### src/rtl/segway_math_pipe.sv
// -----------------------------------------------------------------------------
// segway_math_pipe
//   Pipelined balance-math datapath. It turns the PID output, the soft-start
//   scale, the steering pot and the enables into saturated, slew-limited,
//   signed left/right motor speed commands, and raises a persistence-filtered
//   over-speed flag.
//
//   Pipeline: stage 1 register (soft-start scale, steering term), stage 2
//   register (per-wheel torque), stage 3 combinational shaping and saturation
//   feeding the output register (slew limit, speeds, too_fast counter).
//   A sample taken at edge N is presented in the cycle after edge N+2.
//
// Ports
//   clk        system clock, rising edge
//   rst_n      asynchronous active-low reset
//   vld_in     input sample valid (no backpressure)
//   PID_cntrl  signed PID output, W bits
//   ss_tmr     unsigned soft-start scale
//   steer_pot  unsigned steering pot reading
//   en_steer   steering enable
//   pwr_up     power-up; 0 forces zero speed
//   vld_out    one-cycle pulse when new speeds are presented
//   lft_spd    signed left speed, held between updates
//   rght_spd   signed right speed, held between updates
//   too_fast   registered over-speed flag
// -----------------------------------------------------------------------------
module segway_math_pipe #(
  parameter int          W               = 12,
  parameter logic [12:0] MIN_DUTY        = 13'h3C0,
  parameter logic [7:0]  LOW_TORQUE_BAND = 8'h3C,
  parameter logic [5:0]  GAIN_MULT       = 6'h10,
  parameter int          SLEW_STEP       = 0,
  parameter int          FAST_THRESH     = 1792,
  parameter int          FAST_CNT        = 1
) (
  input  logic         clk,
  input  logic         rst_n,
  input  logic         vld_in,
  input  logic [W-1:0] PID_cntrl,
  input  logic [7:0]   ss_tmr,
  input  logic [11:0]  steer_pot,
  input  logic         en_steer,
  input  logic         pwr_up,
  output logic         vld_out,
  output logic [W-1:0] lft_spd,
  output logic [W-1:0] rght_spd,
  output logic         too_fast
);

  localparam int TW = W + 1;  // torque width

  // Shaping constants are carried one bit wider than the torque so that
  // |torque| and torque +/- MIN_DUTY never wrap before saturation.
  localparam logic signed [TW:0] MDUTY_X = (TW+1)'($signed(MIN_DUTY));
  localparam logic signed [TW:0] LTB_X   = (TW+1)'($signed({1'b0, LOW_TORQUE_BAND}));
  localparam logic signed [TW:0] SAT_MAX = (TW+1)'((2 ** (W - 1)) - 1);
  localparam logic signed [TW:0] SAT_MIN = (TW+1)'(-(2 ** (W - 1)));
  localparam logic [7:0]         FC      = 8'(FAST_CNT);

  // ---------------------------------------------------------------- stage 1
  logic signed [W+8:0]  pid_prod;
  logic signed [TW-1:0] pid_ss_w;
  logic [11:0]          steer_clip;
  logic signed [13:0]   steer_ctr;
  logic signed [13:0]   steer_scl;
  logic signed [TW-1:0] steer_w;

  // ss_tmr is treated as unsigned by prefixing a zero sign bit.
  assign pid_prod   = (W+9)'($signed(PID_cntrl)) * (W+9)'($signed({1'b0, ss_tmr}));
  assign pid_ss_w   = TW'(pid_prod >>> 8);

  assign steer_clip = (steer_pot < 12'h200) ? 12'h200 :
                      (steer_pot > 12'hE00) ? 12'hE00 : steer_pot;
  assign steer_ctr  = $signed({2'b00, steer_clip}) - 14'sd2047;
  assign steer_scl  = (steer_ctr >>> 4) * 14'sd3;
  assign steer_w    = TW'(steer_scl);

  logic                 v1_reg;
  logic signed [TW-1:0] pid_ss_reg;
  logic signed [TW-1:0] steer_reg;
  logic                 en1_reg;
  logic                 pwr1_reg;

  always_ff @(posedge clk or negedge rst_n) begin
    if (!rst_n) begin
      v1_reg     <= 1'b0;
      pid_ss_reg <= '0;
      steer_reg  <= '0;
      en1_reg    <= 1'b0;
      pwr1_reg   <= 1'b0;
    end else begin
      v1_reg <= vld_in;
      if (vld_in) begin
        pid_ss_reg <= pid_ss_w;
        steer_reg  <= steer_w;
        en1_reg    <= en_steer;
        pwr1_reg   <= pwr_up;
      end
    end
  end

  // ---------------------------------------------------------------- stage 2
  logic                 v2_reg;
  logic signed [TW-1:0] lft_trq_reg;
  logic signed [TW-1:0] rght_trq_reg;
  logic                 pwr2_reg;

  always_ff @(posedge clk or negedge rst_n) begin
    if (!rst_n) begin
      v2_reg       <= 1'b0;
      lft_trq_reg  <= '0;
      rght_trq_reg <= '0;
      pwr2_reg     <= 1'b0;
    end else begin
      v2_reg <= v1_reg;
      if (v1_reg) begin
        lft_trq_reg  <= en1_reg ? pid_ss_reg + steer_reg : pid_ss_reg;
        rght_trq_reg <= en1_reg ? pid_ss_reg - steer_reg : pid_ss_reg;
        pwr2_reg     <= pwr1_reg;
      end
    end
  end

  // ------------------------------------------- stage 3 + slew, per wheel
  logic signed [W-1:0] lft_next;
  logic signed [W-1:0] rght_next;
  logic [1:0]          fast_w;

  genvar gi;
  generate
    for (gi = 0; gi < 2; gi++) begin : g_wheel
      logic signed [TW-1:0] trq;
      logic signed [W-1:0]  spd_cur;
      logic signed [TW+6:0] gain_prod;
      logic signed [TW:0]   trq_x;
      logic signed [TW:0]   mag;
      logic signed [TW:0]   shaped;
      logic signed [W-1:0]  target;
      logic signed [TW-1:0] diff;
      logic signed [W-1:0]  spd_next;
      logic                 fast;

      assign trq     = (gi == 0) ? lft_trq_reg : rght_trq_reg;
      assign spd_cur = (gi == 0) ? $signed(lft_spd) : $signed(rght_spd);

      always_comb begin
        trq_x     = (TW+1)'(trq);
        mag       = trq_x[TW] ? -trq_x : trq_x;
        gain_prod = (TW+7)'(trq) * (TW+7)'($signed({1'b0, GAIN_MULT}));

        // Offset zone pushes past the motor deadband; gain zone keeps small
        // torques proportional (product truncated to torque width).
        if (mag > LTB_X)
          shaped = trq_x[TW] ? trq_x - MDUTY_X : trq_x + MDUTY_X;
        else
          shaped = (TW+1)'($signed(TW'(gain_prod)));

        if (shaped > SAT_MAX)
          target = SAT_MAX[W-1:0];
        else if (shaped < SAT_MIN)
          target = SAT_MIN[W-1:0];
        else
          target = shaped[W-1:0];

        diff = TW'(target) - TW'(spd_cur);

        if (!pwr2_reg)
          spd_next = '0;
        else if (SLEW_STEP == 0)
          spd_next = target;
        else if (int'(diff) > SLEW_STEP)
          spd_next = spd_cur + W'(SLEW_STEP);
        else if (int'(diff) < -SLEW_STEP)
          spd_next = spd_cur - W'(SLEW_STEP);
        else
          spd_next = target;

        // Powered-down samples never count as fast.
        fast = pwr2_reg && (int'(spd_next) > FAST_THRESH);
      end

      if (gi == 0) begin : g_lft
        assign lft_next = spd_next;
      end else begin : g_rght
        assign rght_next = spd_next;
      end
      assign fast_w[gi] = fast;
    end
  endgenerate

  // ---------------------------------------------------------- output stage
  logic [7:0] cnt_reg;
  logic [7:0] cnt_next;
  logic       too_fast_next;

  always_comb begin
    cnt_next      = '0;
    too_fast_next = 1'b0;
    if (|fast_w) begin
      cnt_next      = (cnt_reg >= FC) ? FC : cnt_reg + 8'd1;
      too_fast_next = (cnt_next == FC);
    end
  end

  always_ff @(posedge clk or negedge rst_n) begin
    if (!rst_n) begin
      vld_out  <= 1'b0;
      lft_spd  <= '0;
      rght_spd <= '0;
      cnt_reg  <= '0;
      too_fast <= 1'b0;
    end else begin
      vld_out <= v2_reg;
      if (v2_reg) begin
        lft_spd  <= lft_next;
        rght_spd <= rght_next;
        cnt_reg  <= cnt_next;
        too_fast <= too_fast_next;
      end
    end
  end

endmodule
### config.mk
export PLATFORM = ihp-sg13g2
export DESIGN_NAME = segway_math_pipe
export DESIGN_NICKNAME = d
export VERILOG_FILES = /design/src/rtl/segway_math_pipe.sv
export SDC_FILE = /design/constraint.sdc
export NUM_CORES = 1
export LEC_CHECK = 0
export BUFFER_PORTS_ARGS = -buffer_cell sg13g2_buf_2
export CORE_MARGIN = 20
export CORE_UTILIZATION = 69
export CTS_CLUSTER_SIZE = 8
export DETAILED_ROUTE_END_ITERATION = 8
export PLACE_DENSITY = 0.9
export SLEW_MARGIN = 0
export SYNTH_ARGS = -nofsm -noshare
export SYNTH_HDL_FRONTEND = slang
export SYNTH_SLANG_ARGS = --single-unit
### constraint.sdc
create_clock -name clk -period 4.7 [get_ports clk]
set_input_delay 0.235 -clock clk [delete_from_list [all_inputs] [get_ports clk]]
set_output_delay 0.235 -clock clk [all_outputs]
set_load 0.005 [all_outputs]
Yosys cells after proc, flatten, opt, wreduce, memory -nomap -nowiden:

Index checks and enable logic that the tools add are counted.

* memories: 0
* bits in latches: 0
* register bits: 91
* logic and storage cells: 60
* bits in writable memories: 0
* memory bits (read-only): 0
* output and inout port bits: 26

* $add $sub $neg: 10
* reductions and logical operators: 3
* bitwise logic cells: 0
* shift-type cells: 0
* mux-type cells: 19
* order comparisons: 11
* equality and inequality tests: 1
* $mul: 2
* div/mod/pow operators: 0

Operators by type and width (number)
* $mux 12: 8
* $mux 14: 6
* $gt 12x12->1 const B: 3
* $add 13x11->14 const B: 2
* $gt 14x12->1 const B: 2
* $gt 14x7->1 const B: 2
* $lt 14x12->1 const B: 2
* $neg 13->14: 2
* $sub 13x11->14 const B: 2
* $mux 13: 2
* $mul 12x9->21: 1
* $mux 8: 2
* $add 13x13->13: 1
* $sub 12x11->13 const B: 1
* $sub 13x13->13: 1
* $lt 12x10->1 const B: 1
* $mul 9x3->12 const B: 1
* $add 8x1->8 const B: 1
* $eq 8x1->1 const B: 1
* $ge 8x1->1 const B: 1
* $logic_and 1x1->1: 2
* $reduce_or 2->1: 1
* $mux 1: 1

Logic depth before layout (Yosys ltp):

Gate-level depths: netlist of the first run.

* word-level depth: 12
* gate-level depth with buffers: 23
* mapped depth without buffers: 18

Least setup slack after synthesis of the first run:

OpenSTA, ideal clock, no wires.

* path kind: input port to flip-flop
* start: input port PID_cntrl[1]
* end: register pid_ss_reg[9]
* arrival: 2.656 ns
* path slack: 1.926 ns
* stages: 21
* required time: 4.582 ns
* cells stage by stage: buf_4 nand2_1 o21ai_1 o21ai_1 xnor2_1 xnor2_1 mux2_2 nand3_1 nand4_1 a21o_1 buf_2 a221oi_1 nand3b_1 buf_4 a21oi_2 o21ai_1 nand3_1 nand2_2 a21o_2 xor2_1 mux2_1

* word-level cells in the longest chain between the ends: 1

Ends and longest elaborated chain
* start, declared: line 39 `input logic [W-1:0] PID_cntrl,`
* $mul 12x9->21: line 69 `assign pid_prod = (W+9)'($signed(PID_cntrl)) * (W+9)'($signed({1'b0, ss_tmr}));`
* end signal, assigned: line 94 `pid_ss_reg <= pid_ss_w;`
* end, declared: line 79 `logic signed [TW-1:0] pid_ss_reg;`

No other way between the ends.
A chain may end at the register's enable or synchronous reset.

Worst setup path after layout of the first run:

* start: input port ss_tmr[5]
* end: register pid_ss_reg[9]

* word-level cells in the longest chain between the ends: 1

Ends and longest elaborated chain
* start, declared: line 40 `input logic [7:0] ss_tmr,`
* $mul 12x9->21: line 69

No other way between the ends.

==> results of run 1 <==
-- worst register-to-register path: cells and delay by family, from the launching register on --
family / cells / stage delay (ps)
AOI/OAI and AO/OA: 10 / 1460
xor gates and xnor gates: 1 / 130
buffers and inverters: 1 / 120
DFF: 1 / 230
and+or+nand+nor: 6 / 730
-- logic make-up after synthesis --
family	count (synthesis)	share of synthesized area
buf+inv	191	0.106
xor+xnor	194	0.165
simple gates	540	0.262
compound gates	369	0.214
mux	28	0.0298
flops	78	0.224
-- cell usage after synthesis --
cell type,n
and2_1,31
buf_4,7
a22oi_1,47
nand2_2,7
mux2_1,27
buf_8,14
o21ai_1,173
and4_1,4
nand3b_1,4
a21o_1,19
xor2_1,55
and3_1,11
a21oi_2,3
nor3_1,19
nor4_1,11
buf_2,13
a221oi_1,25
inv_1,75
or3_1,1
or2_1,19
nand4_1,28
a21oi_1,101
buf_1,75
buf_16,7
a21o_2,1
nand3_1,37
xnor2_1,139
mux2_2,1
dfrbpq_1,78
nor2_2,1
nand2_1,203
nor2b_1,14
nor2_1,124
nand2b_1,26
-- layout make-up --
cell class / count / area [sq um]
clock inverters: 2 / 10.9
fillers: 1092 / 6070
multi-input cells: 1131 / 11500
clock buffers: 17 / 749
flip-flops and latches: 78 / 3820
inverters: 75 / 408
repair buffers: 152 / 1220
-- placed cells by master, fill, tap and decap left out --
cell type  count
a21oi_2        3
xnor2_1      139
nand2_2        7
nor3_1        19
nor2_1       124
a22oi_1       47
and3_1        11
or2_1         19
a21oi_1      101
nand2_1      203
buf_8          1
and4_1         4
nor4_1        11
buf_16        16
inv_1         77
nor2_2         1
nand3_1       37
nand4_1       28
buf_2         62
and2_1        31
a21o_1        19
a221oi_1      25
a21o_2         1
nand3b_1       4
or3_1          1
nand2b_1      26
o21ai_1      173
nor2b_1       14
dfrbpq_1      78
xor2_1        55
buf_1         90
mux2_2         1
mux2_1        27
-- metal layers --
layer,GRT usage,vias to the layer above
Metal1,-,4881
Metal2,0.297,4388
Metal3,0.158,448
Metal4,0.00683,0
Metal5,0,-
-- power by group --
part	total, mW	internal [mW]	switching (mW)
sequential	1.38	1.20	0.186
clock	0.727	0.510	0.217
combinational	1.66	0.714	0.944
-- how the worst min path moves through the flow --
stage / from / end / slack (ps) / cells past startpoint
2_1_floorplan: v1_reg$_DFF_PN0_ / v2_reg$_DFF_PN0_ / 190 / 0
3_3_place_gp: rght_spd[0]$_DFFE_PN0P_ / rght_spd[0]$_DFFE_PN0P_ / 280 / 2
3_5_place_dp: lft_spd[11]$_DFFE_PN0P_ / lft_spd[11]$_DFFE_PN0P_ / 290 / 2
4_1_cts: pwr_up / pwr1_reg$_DFFE_PN0P_ / 120 / 2
5_1_grt: en_steer / en1_reg$_DFFE_PN0P_ / 120 / 2
6_report: pwr_up / pwr1_reg$_DFFE_PN0P_ / 140 / 2
==> results.md, run 1 <==
- Synthesized flop and latch total: 78
- Chip Width: 197 um
- Core box area: 23700 sq um
- Power Total: 3.77 mW
- CP Launch Type: primary input
- Crit-path slowest cell: a221oi_1
- GRT Util Overall: 0.111
- Worst path arrival time: 3500 ps
- Vias in the first global route: 8935
- Root buf cell: buf_8
- Worst slew pin tran: 385 ps
- Sequential area share after synthesis: 0.224
- Most used cell along the critical path: xnor2_1
- Clock skew: 7.04 ps
- Initial DRC count: 659
- DRC errors left: 0
- Metal3 WL: 13.1 mm
- Synth top area share: 0.224
- Inserted Diodes: 0
- F_max: 300 MHz
- Reg2reg setup slack: 1880 ps
- Pre-CTS setup slack: 1140 ps
- CP max stage delay: 300 ps
- Max reg flops: 25
- Top Layer Used: Metal4
- Tap cells: 0
- CP Capture Type: flop
- Post-DP HPWL: 24.6 mm
- Hold Slack: 135 ps
- Max cap viols: 0
- Mapped Avg Cell Area: 12.2 sq um
- Max Slew Vio Count: 0
- WP buf/inv: 4
- H-tree depth: 4
- Finished Layout Cells: 1455
- Area of the mapped netlist: 17100 sq um
- Final Core Density: 0.744
- Cell taking the most area after synthesis: dfrbpq_1
- Maximum number of pins on one net before global-route repair: 17
- Worst Path Max Fanout: 8
- CTS tree: built
- Final net count: 1492
- HP Class: primary input to flop
- Gate Count Post-Synth: 1400
- IO Count: 63
- Crit path to: pid_ss_reg[9]$_DFFE_PN0P_
- Leak pwr: 493 nW
- Finish-stage setup viols: 0
- Area growth from synthesis to layout: 3.30%
- Post-Syn Nets: 1437
- Synth Warn #: 1
- Drt wl/cell: 22.4 um
- Post-CTS Resized: 0
- PwrDens: 213 nW/um^2
- Wire length of the first global-routing pass: 53.5 mm
- Max-Slew Margin vs Limit: 0.847
- Port buffer count: 62
- WS Path Type: primary input to flop
- Initial core utilization: 0.720
- Final antenna-violating net count: 0
- Die Y: 197 um
- Overflow after GRT: 0
- WP depth: 22
- Final WL: 32.7 mm
- Final Cycle Share: 0.709
- Worst Slack Setup Final: 1370 ps
- Metal2 wire length: 17.2 mm
- Clock tree buffer depth: 2
- Clock Latency Late Sink: 290 ps
- RD Place Congestion: 0.589
- Die area: 39000 sq um
- R2R Path End: g_wheel[1].trq[11]$_DFFE_PN0P_
- Total CTS buffers: 17
- Failing checks: fanout limit
- Final Hold Fails: 0
- Status: finished with violations
- Metal4 routed WL: 2.39 mm
- Top post-synthesis cells by area: dfrbpq_1 22%, xnor2_1 12%, o21ai_1 9.2%, nand2_1 8.6%, a21oi_1 5.4%
- Final instance area: 17700 sq um
- DRT Pass-1 Iters: 4
- Tmin final: 3330 ps
- Post-route setup TNS: 0 ps
- Clock-pin transition on the worst setup and hold timing paths: 30 ps
- Synth unique cells: 34
- FP Rows: 40
- Postcts setup bufs: 0
- Inst Count DP: 1436
- Via density: 6.68
- Share of cells above drive strength 1: 0.0632
- Critical Path, Cell by Cell: buf_2, buf_1, buf_1, buf_1, nand2_2, xnor2_1, xnor2_1, xor2_1, xnor2_1, xnor2_1, o21ai_1, a221oi_1, o21ai_1, a221oi_1, nand3b_1, a21oi_2, o21ai_1, nand3_1, nand2_2, a21o_2, xor2_1, mux2_1
- Unrepaired setup endpoints after global routing: no
- Max-fanout violation count: 1
- Worst ir drop on vdd: 5.55 mV
- # hold bufs at CTS: 0
- Req. time, crit path: 4870 ps
- Worst Setup SP: ss_tmr[5]
- Clk sinks: 78
- Dpl cell area: 16900 sq um
- R2R cell count: 18
- Critical R2R Launch: pid_ss_reg[1]$_DFFE_PN0P_
- Initial antenna violation count: 0
- CP top delay family: compound AO/OA/AOI/OAI gates
- Vias: 9717
(Power assumes the default switching activity.)
==> run 2, diff against run 1 <==
--- a/config.mk
+++ b/config.mk
@@ -7,10 +7,10 @@
 export LEC_CHECK = 0
 export BUFFER_PORTS_ARGS = -buffer_cell sg13g2_buf_2
 export CORE_MARGIN = 20
-export CORE_UTILIZATION = 69
+export CORE_UTILIZATION = 57
 export CTS_CLUSTER_SIZE = 8
 export DETAILED_ROUTE_END_ITERATION = 8
-export PLACE_DENSITY = 0.9
+export PLACE_DENSITY = 0.79
 export SLEW_MARGIN = 0
 export SYNTH_ARGS = -nofsm -noshare
 export SYNTH_HDL_FRONTEND = slang
==> constraint.sdc (replaced) <==
create_clock -name clk -period 2.7 [get_ports clk]
set_input_delay 0.135 -clock clk [delete_from_list [all_inputs] [get_ports clk]]
set_output_delay 0.135 -clock clk [all_outputs]
set_load 0.005 [all_outputs]
==> run 2 against run 1 <==
The run still ends with fanout limit unresolved; core utilization fell by 6.0 points; combinational power rose by 94%; total power rose by 83%; clock skew rose by 1.3 ps; cell count rose by 15%; clock power rose by 73%; critical path type unchanged; largest power group unchanged.
==> results.md, run 2 (synthesis results as in run 1) <==
- Vias: 10400
- Max reg flops: 25
- PwrDens: 342 nW/um^2
- Clk sinks: 78
- Filler cells: 1476
- Tap cells: 0
- Final antenna-violating net count: 0
- Core box area: 29400 sq um
- Die Y: 213 um
- Most frequent cells in the layout: 256 x buf_1, 193 x nand2_1, 173 x o21ai_1
- Total CTS buffers: 17
- Tmin final: 2670 ps
- Initial DRC count: 670
- CP Capture Type: flop
- Clock-pin transition on the worst setup and hold timing paths: 30 ps
- Failing checks: fanout limit
- Max-fanout violation count: 1
- Worst ir drop on vdd: 10.4 mV
- Max cap viols: 0
- Final Hold Fails: 0
- Clock Latency Late Sink: 300 ps
- Chip Width: 213 um
- Worst Setup SP: PID_cntrl[5]
- DRC errors left: 0
- Wire length of the first global-routing pass: 54.6 mm
- Worst Path Max Fanout: 7
- CP Launch Type: primary input
- Req. time, crit path: 2880 ps
- Maximum number of pins on one net before global-route repair: 17
- Critical R2R Launch: pid_ss_reg[0]$_DFFE_PN0P_
- Clock tree buffer depth: 2
- Final Core Density: 0.684
- Port buffer count: 62
- Post-route setup TNS: 0 ps
- WS Path Type: primary input to flop
- Overflow after GRT: 0
- Hold path depth: 2
- Post-DP HPWL: 26.5 mm
- Max-Slew Margin vs Limit: 0.857
- Share of cells above drive strength 1: 0.102
- Via density: 6.19
- Worst path arrival time: 2840 ps
- Inserted Diodes: 0
- Final WL: 35.2 mm
- Drt wl/cell: 20.9 um
- Power Total: 6.88 mW
- GRT Util Overall: 0.0967
- DRT Pass-1 Iters: 4
- Most common cell after layout, fill and taps aside: buf_1
- RD Place Congestion: 0.533
- Die area: 45500 sq um
- Worst slew pin tran: 359 ps
- Initial core utilization: 0.582
- Area growth from synthesis to layout: 17.7%
- Hold Slack: 43.8 ps
- Area of the multi-input gates: 11500 sq um
- R2R cell count: 18
- Finish-stage setup viols: 0
- HP Class: primary input to flop
- Sequential Area: 3820 sq um
- IO Count: 63
- Final net count: 1717
- Root buf cell: buf_8
- F_max: 375 MHz
- Status: finished with violations
- Vias in the first global route: 9414
- Final Cycle Share: 0.987
- Initial antenna violation count: 0
- FP Rows: 45
- Hold_sp: en_steer
- Max Slew Vio Count: 0
- Clock skew: 8.36 ps
- H-tree depth: 4
- CTS tree: built
- Leak pwr: 715 nW
[run 2: cell count changes in the layout (fill, tap and decap cells not counted), moves of 2 or more]
cell / previous run / this run
buf_2: 62 / 78
nand2_2: 7 / 17
buf_8: 1 / 40
nor2_2: 1 / 5
nor2_1: 124 / 120
nand2_1: 203 / 193
buf_1: 90 / 256
dfrbpq_2: 0 / 2
dfrbpq_1: 78 / 76
a21oi_2: 3 / 7
dlygate4sd3_1: 0 / 2
a21oi_1: 101 / 97
[run 2: final timing paths]
kind                                                  end  slack [ps]
hold reg to reg                   lft_spd[11]$_DFFE_PN0P_         290
setup / recovery               pid_ss_reg[10]$_DFFE_PN0P_          30
max in group asynchronous        steer_reg[1]$_DFFE_PN0P_        1930
setup reg to reg           g_wheel[0].trq[11]$_DFFE_PN0P_         150
min in group asynchronous         rght_spd[3]$_DFFE_PN0P_         100
hold / removal                        en1_reg$_DFFE_PN0P_          40
[run 2: final cells by class]
type                    count  share of cell area
multi-input cells        1131               0.574
flip-flops and latches     78               0.190
clock inverters             2            0.000541
inverters                  75              0.0203
clock buffers              17              0.0372
repair buffers            377               0.178
[run 2: report_power, final]
part           internal (mW)  switching (mW)
registers               2.09           0.306
logic                   1.50            1.73
clock network          0.887           0.373
[run 2: timing repair]
action / 4_1_cts / 5_1_grt
hold endpoints to repair: 1 / 1
setup buffers: 0 / 42
endpoints found under the setup margin: 0 / 11
hold buffers: 1 / 1
resized for setup: 0 / 82
[run 2: stage by stage]
step	setup slack (ps)	cells	cell area, sq um
after floorplan	26.1	1400	17100
after global placement	-48.2	1619	18500
after detailed placement	-202	1619	18500
after CTS	66.1	1639	19200
after global routing	-130	1680	20100
final	34.3	1680	20100
[run 2: critical path, stage by stage]
cell	delay [ps]
buf_8	60
buf_8	80
nand2_1	70
xnor2_1	170
xnor2_1	200
buf_2	150
xnor2_1	140
xnor2_1	160
buf_1	110
xnor2_1	90
a22oi_1	100
a21o_1	160
a221oi_1	210
nand3b_1	190
a21oi_2	90
o21ai_1	110
nand3_1	170
nand2_2	80
a21o_2	120
buf_1	70
nand4_1	110
nand3_1	50
[run 2: metal layers]
| metal | vias up | track usage | wire length, um |
|---|---|---|---|
| Metal3 | 394 | 0.139 | 13800 |
| Metal1 | 5346 | - | - |
| Metal5 | - | 0 | 0 |
| Metal2 | 4662 | 0.261 | 19600 |
| Metal4 | 0 | 0.000295 | 1830 |
==> run 3, diff against run 2 <==
--- a/config.mk
+++ b/config.mk
@@ -5,6 +5,7 @@
 export SDC_FILE = /design/constraint.sdc
 export NUM_CORES = 1
 export LEC_CHECK = 0
+export ABC_AREA = 1
 export BUFFER_PORTS_ARGS = -buffer_cell sg13g2_buf_2
 export CORE_MARGIN = 20
 export CORE_UTILIZATION = 57
==> run 3 against run 2 <==
The flow still finishes with violations (fanout limit); synthesized cell count down 3.6%; cell count fell by 15%; sequential share of layout area is 4.1 points higher; hold slack got worse by 11 ps; routed wire length fell by 22%; worst setup slack improved by 280 ps; via count fell by 19%; total power fell by 3.4%; die area is 8.3% lower; critical path depth increased by 2; clock skew rose by 2.6 ps; non-clock buffer count fell by 262.
==> results.md, run 3 <==
- Max cap viols: 0
- Most common cell after layout, fill and taps aside: nand2_1
- Synthesized flop and latch total: 78
- Overflow after GRT: 0
- Port buffer count: 62
- Die area: 41700 sq um
- Tap cells: 0
- Critical Path, Cell by Cell: xor2_1, nor2b_1, a21oi_1, nor2_1, a21oi_1, nor2_1, a21oi_1, nor2_1, a21oi_1, nor2_1, a21oi_1, nor2_1, a21oi_1, nor2_1, a21oi_1, nor2_1, a21oi_1, nor2_1, a21oi_1, nor2_1, a21oi_1, and2_1, o21ai_1, a22oi_1
- Chip Width: 204 um
- GRT Util Overall: 0.0887
- Final Core Density: 0.635
- Final WL: 27.4 mm
- WP depth: 24
- R2R cell count: 24
- Worst path arrival time: 2540 ps
- Worst Path Max Fanout: 5
- Largest family of logic cells by synthesized area: simple AND/OR/NAND/NOR gates
- Top post-synthesis cells by area: dfrbpq_1 25%, nand2_1 13%, xnor2_1 9.6%, a21oi_1 7.3%, nor2_1 7.0%
- PwrDens: 403 nW/um^2
- FP Rows: 42
- Post-route setup TNS: 0 ps
- Req. time, crit path: 2860 ps
- Most common cell in the netlist: nand2_1
- Synth Flop Type: dfrbpq_1
- Clock skew: 11.0 ps
- RD Place Congestion: 0.522
- F_max: 420 MHz
- Drt wl/cell: 19.2 um
- Clock Latency Late Sink: 300 ps
- Metal3 GRT Util: 0.131
- Area growth from synthesis to layout: 7.45%
- Vias in the first global route: 7985
- Clk sinks: 78
- Simple-gate share of the synthesized area: 0.322
- Hold_sp: pwr_up
- Synth unique cells: 28
- Final antenna-violating net count: 0
- Critical R2R Launch: pid_ss_reg[1]$_DFFE_PN0P_
- Synth Warn #: 1
- Share of cells above drive strength 1: 0.0719
- Mux share of post-synthesis cell area: 0.00945
- Die Y: 204 um
- Max reg flops: 25
- Finish-stage setup viols: 0
- Most used cell along the critical path: a21oi_1
- Gate Count Post-Synth: 1350
- Total CTS buffers: 17
- Tmin final: 2380 ps
- Via density: 5.87
- Leak pwr: 662 nW
- Sequential area share after synthesis: 0.249
- CP Launch Type: flop
- Max Slew Vio Count: 0
- DRT Pass-1 Iters: 4
- CP top delay family: compound AO/OA/AOI/OAI gates
- Inserted Diodes: 0
- Most frequent cells in the layout: 270 x nand2_1, 179 x inv_1, 148 x nor2_1
- Filler cells: 1485
- Initial antenna violation count: 0
- Initial core utilization: 0.591
- Most used routing layer: Metal2
- Failing checks: fanout limit
- Post-synthesis xor/xnor area fraction: 0.157
- Complex-gate fraction of the synthesized area: 0.162
- Cell taking the most area after synthesis: dfrbpq_1
- Post-DP HPWL: 22.9 mm
- Unrepaired setup endpoints after global routing: no
- CP max stage delay: 210 ps
- HP Class: primary input to flop
- Root buf cell: buf_8
- Maximum number of pins on one net before global-route repair: 17
- GR Util Metal4: 0.00190
- Worst slew pin tran: 356 ps
- Status: finished with violations
- Max-Slew Margin vs Limit: 0.858
- Worst ir drop on vdd: 12.0 mV
- Synth top area share: 0.249
- WP buf/inv: 0
- Wire length of the first global-routing pass: 45.7 mm
- CP Capture Type: flop
- CTS tree: built
- Crit-path slowest cell: dfrbpq_2
- Hold Slack: 32.6 ps
- IO Count: 63
- DRC errors left: 0
- Final net count: 1470
- Most instantiated cells after synthesis: 270 x nand2_1, 177 x inv_1, 148 x nor2_1, 124 x a21oi_1, 102 x xnor2_1
- Post-Syn Nets: 1387
- Mapped Avg Cell Area: 11.4 sq um
- Final Hold Fails: 0
- Initial DRC count: 469
- Power Total: 6.65 mW
- Worst Slack Setup Final: 317 ps
- Final Cycle Share: 0.882
- WS Path Type: flop to flop
- Area of the mapped netlist: 15400 sq um
- Max-fanout violation count: 1
- Clock-pin transition on the worst setup and hold timing paths: 30 ps
- Pre-CTS setup slack: 123 ps
- Hold path depth: 2
- Core box area: 26000 sq um
- Vias: 8418
- H-tree depth: 4
- Metal2 usage: 0.234
- Clock tree buffer depth: 2
- Worst Setup SP: pid_ss_reg[1]$_DFFE_PN0P_
run 3: changes by cell type after synthesis, sizes merged, moves of 19 or more:
cell / change
xnor2: -37
nand2: +80
buf: -65
nand4: -19
a221oi: -23
inv: +102
o21ai: -112
a21oi: +20
nor2: +23
nand3: +28
mux2: -20
run 3: layout make-up:
cell class              count  area (sq um)  share of cell area
multi-input cells        1044         10000               0.605
flip-flops and latches     78          3820               0.232
repair buffers            115           969              0.0587
clock buffers              17           749              0.0454
clock inverters             2          10.9            0.000659
inverters                 177           963              0.0584
run 3: worst paths after layout:
kind                                             endpoint  slack [ps]
max                        g_wheel[1].trq[11]$_DFFE_PN0P_         320
max reg2reg                g_wheel[1].trq[11]$_DFFE_PN0P_         320
min in group asynchronous   g_wheel[0].trq[9]$_DFFE_PN0P_          60
min                                  pwr1_reg$_DFFE_PN0P_          30
max in group asynchronous        steer_reg[1]$_DFFE_PN0P_        1890
min reg2reg                              v2_reg$_DFF_PN0_         260
run 3: cell families after synthesis:
family,count (synthesis)
simple gates,615
compound gates,255
buf+inv,228
xor+xnor,166
flops,78
mux,8
run 3: metrics by stage:
stage / cell area, sq um / cells
global route: 16500 / 1433
finish: 16500 / 1433
CTS: 16500 / 1432
detailed placement: 15700 / 1411
floorplan: 15400 / 1350
global placement: 15700 / 1411
run 3: what timing repair did:
action,4_1_cts,5_1_grt
resized for setup,0,1
endpoints found under the hold margin,2,0
hold buffers,2,0
setup buffers,0,1
endpoints found under the setup margin,0,1
run 3: layer usage:
layer | routed length [um] | part of all wire
Metal5 | 0 | 0
Metal4 | 1360 | 0.050
Metal3 | 11000 | 0.40
Metal2 | 15100 | 0.55
run 3: report_power, final:
part,total [mW],switching (mW),internal (mW)
Sequential,2.33,0.238,2.09
Clock,1.25,0.366,0.887
Combinational,3.07,1.77,1.30
run 3: worst register-to-register path, stage by stage, from the launching register on:
cell and delay, ps:
dfrbpq_2 210, xor2_1 140, nor2b_1 70, a21oi_1 90, nor2_1 60, a21oi_1 90, nor2_1 60, a21oi_1 90
nor2_1 60, a21oi_1 100, nor2_1 60, a21oi_1 110, nor2_1 60, a21oi_1 90, nor2_1 60, a21oi_1 100
nor2_1 70, a21oi_1 110, nor2_1 70, a21oi_1 100, nor2_1 60, a21oi_1 110, and2_1 130, o21ai_1 80
a22oi_1 80
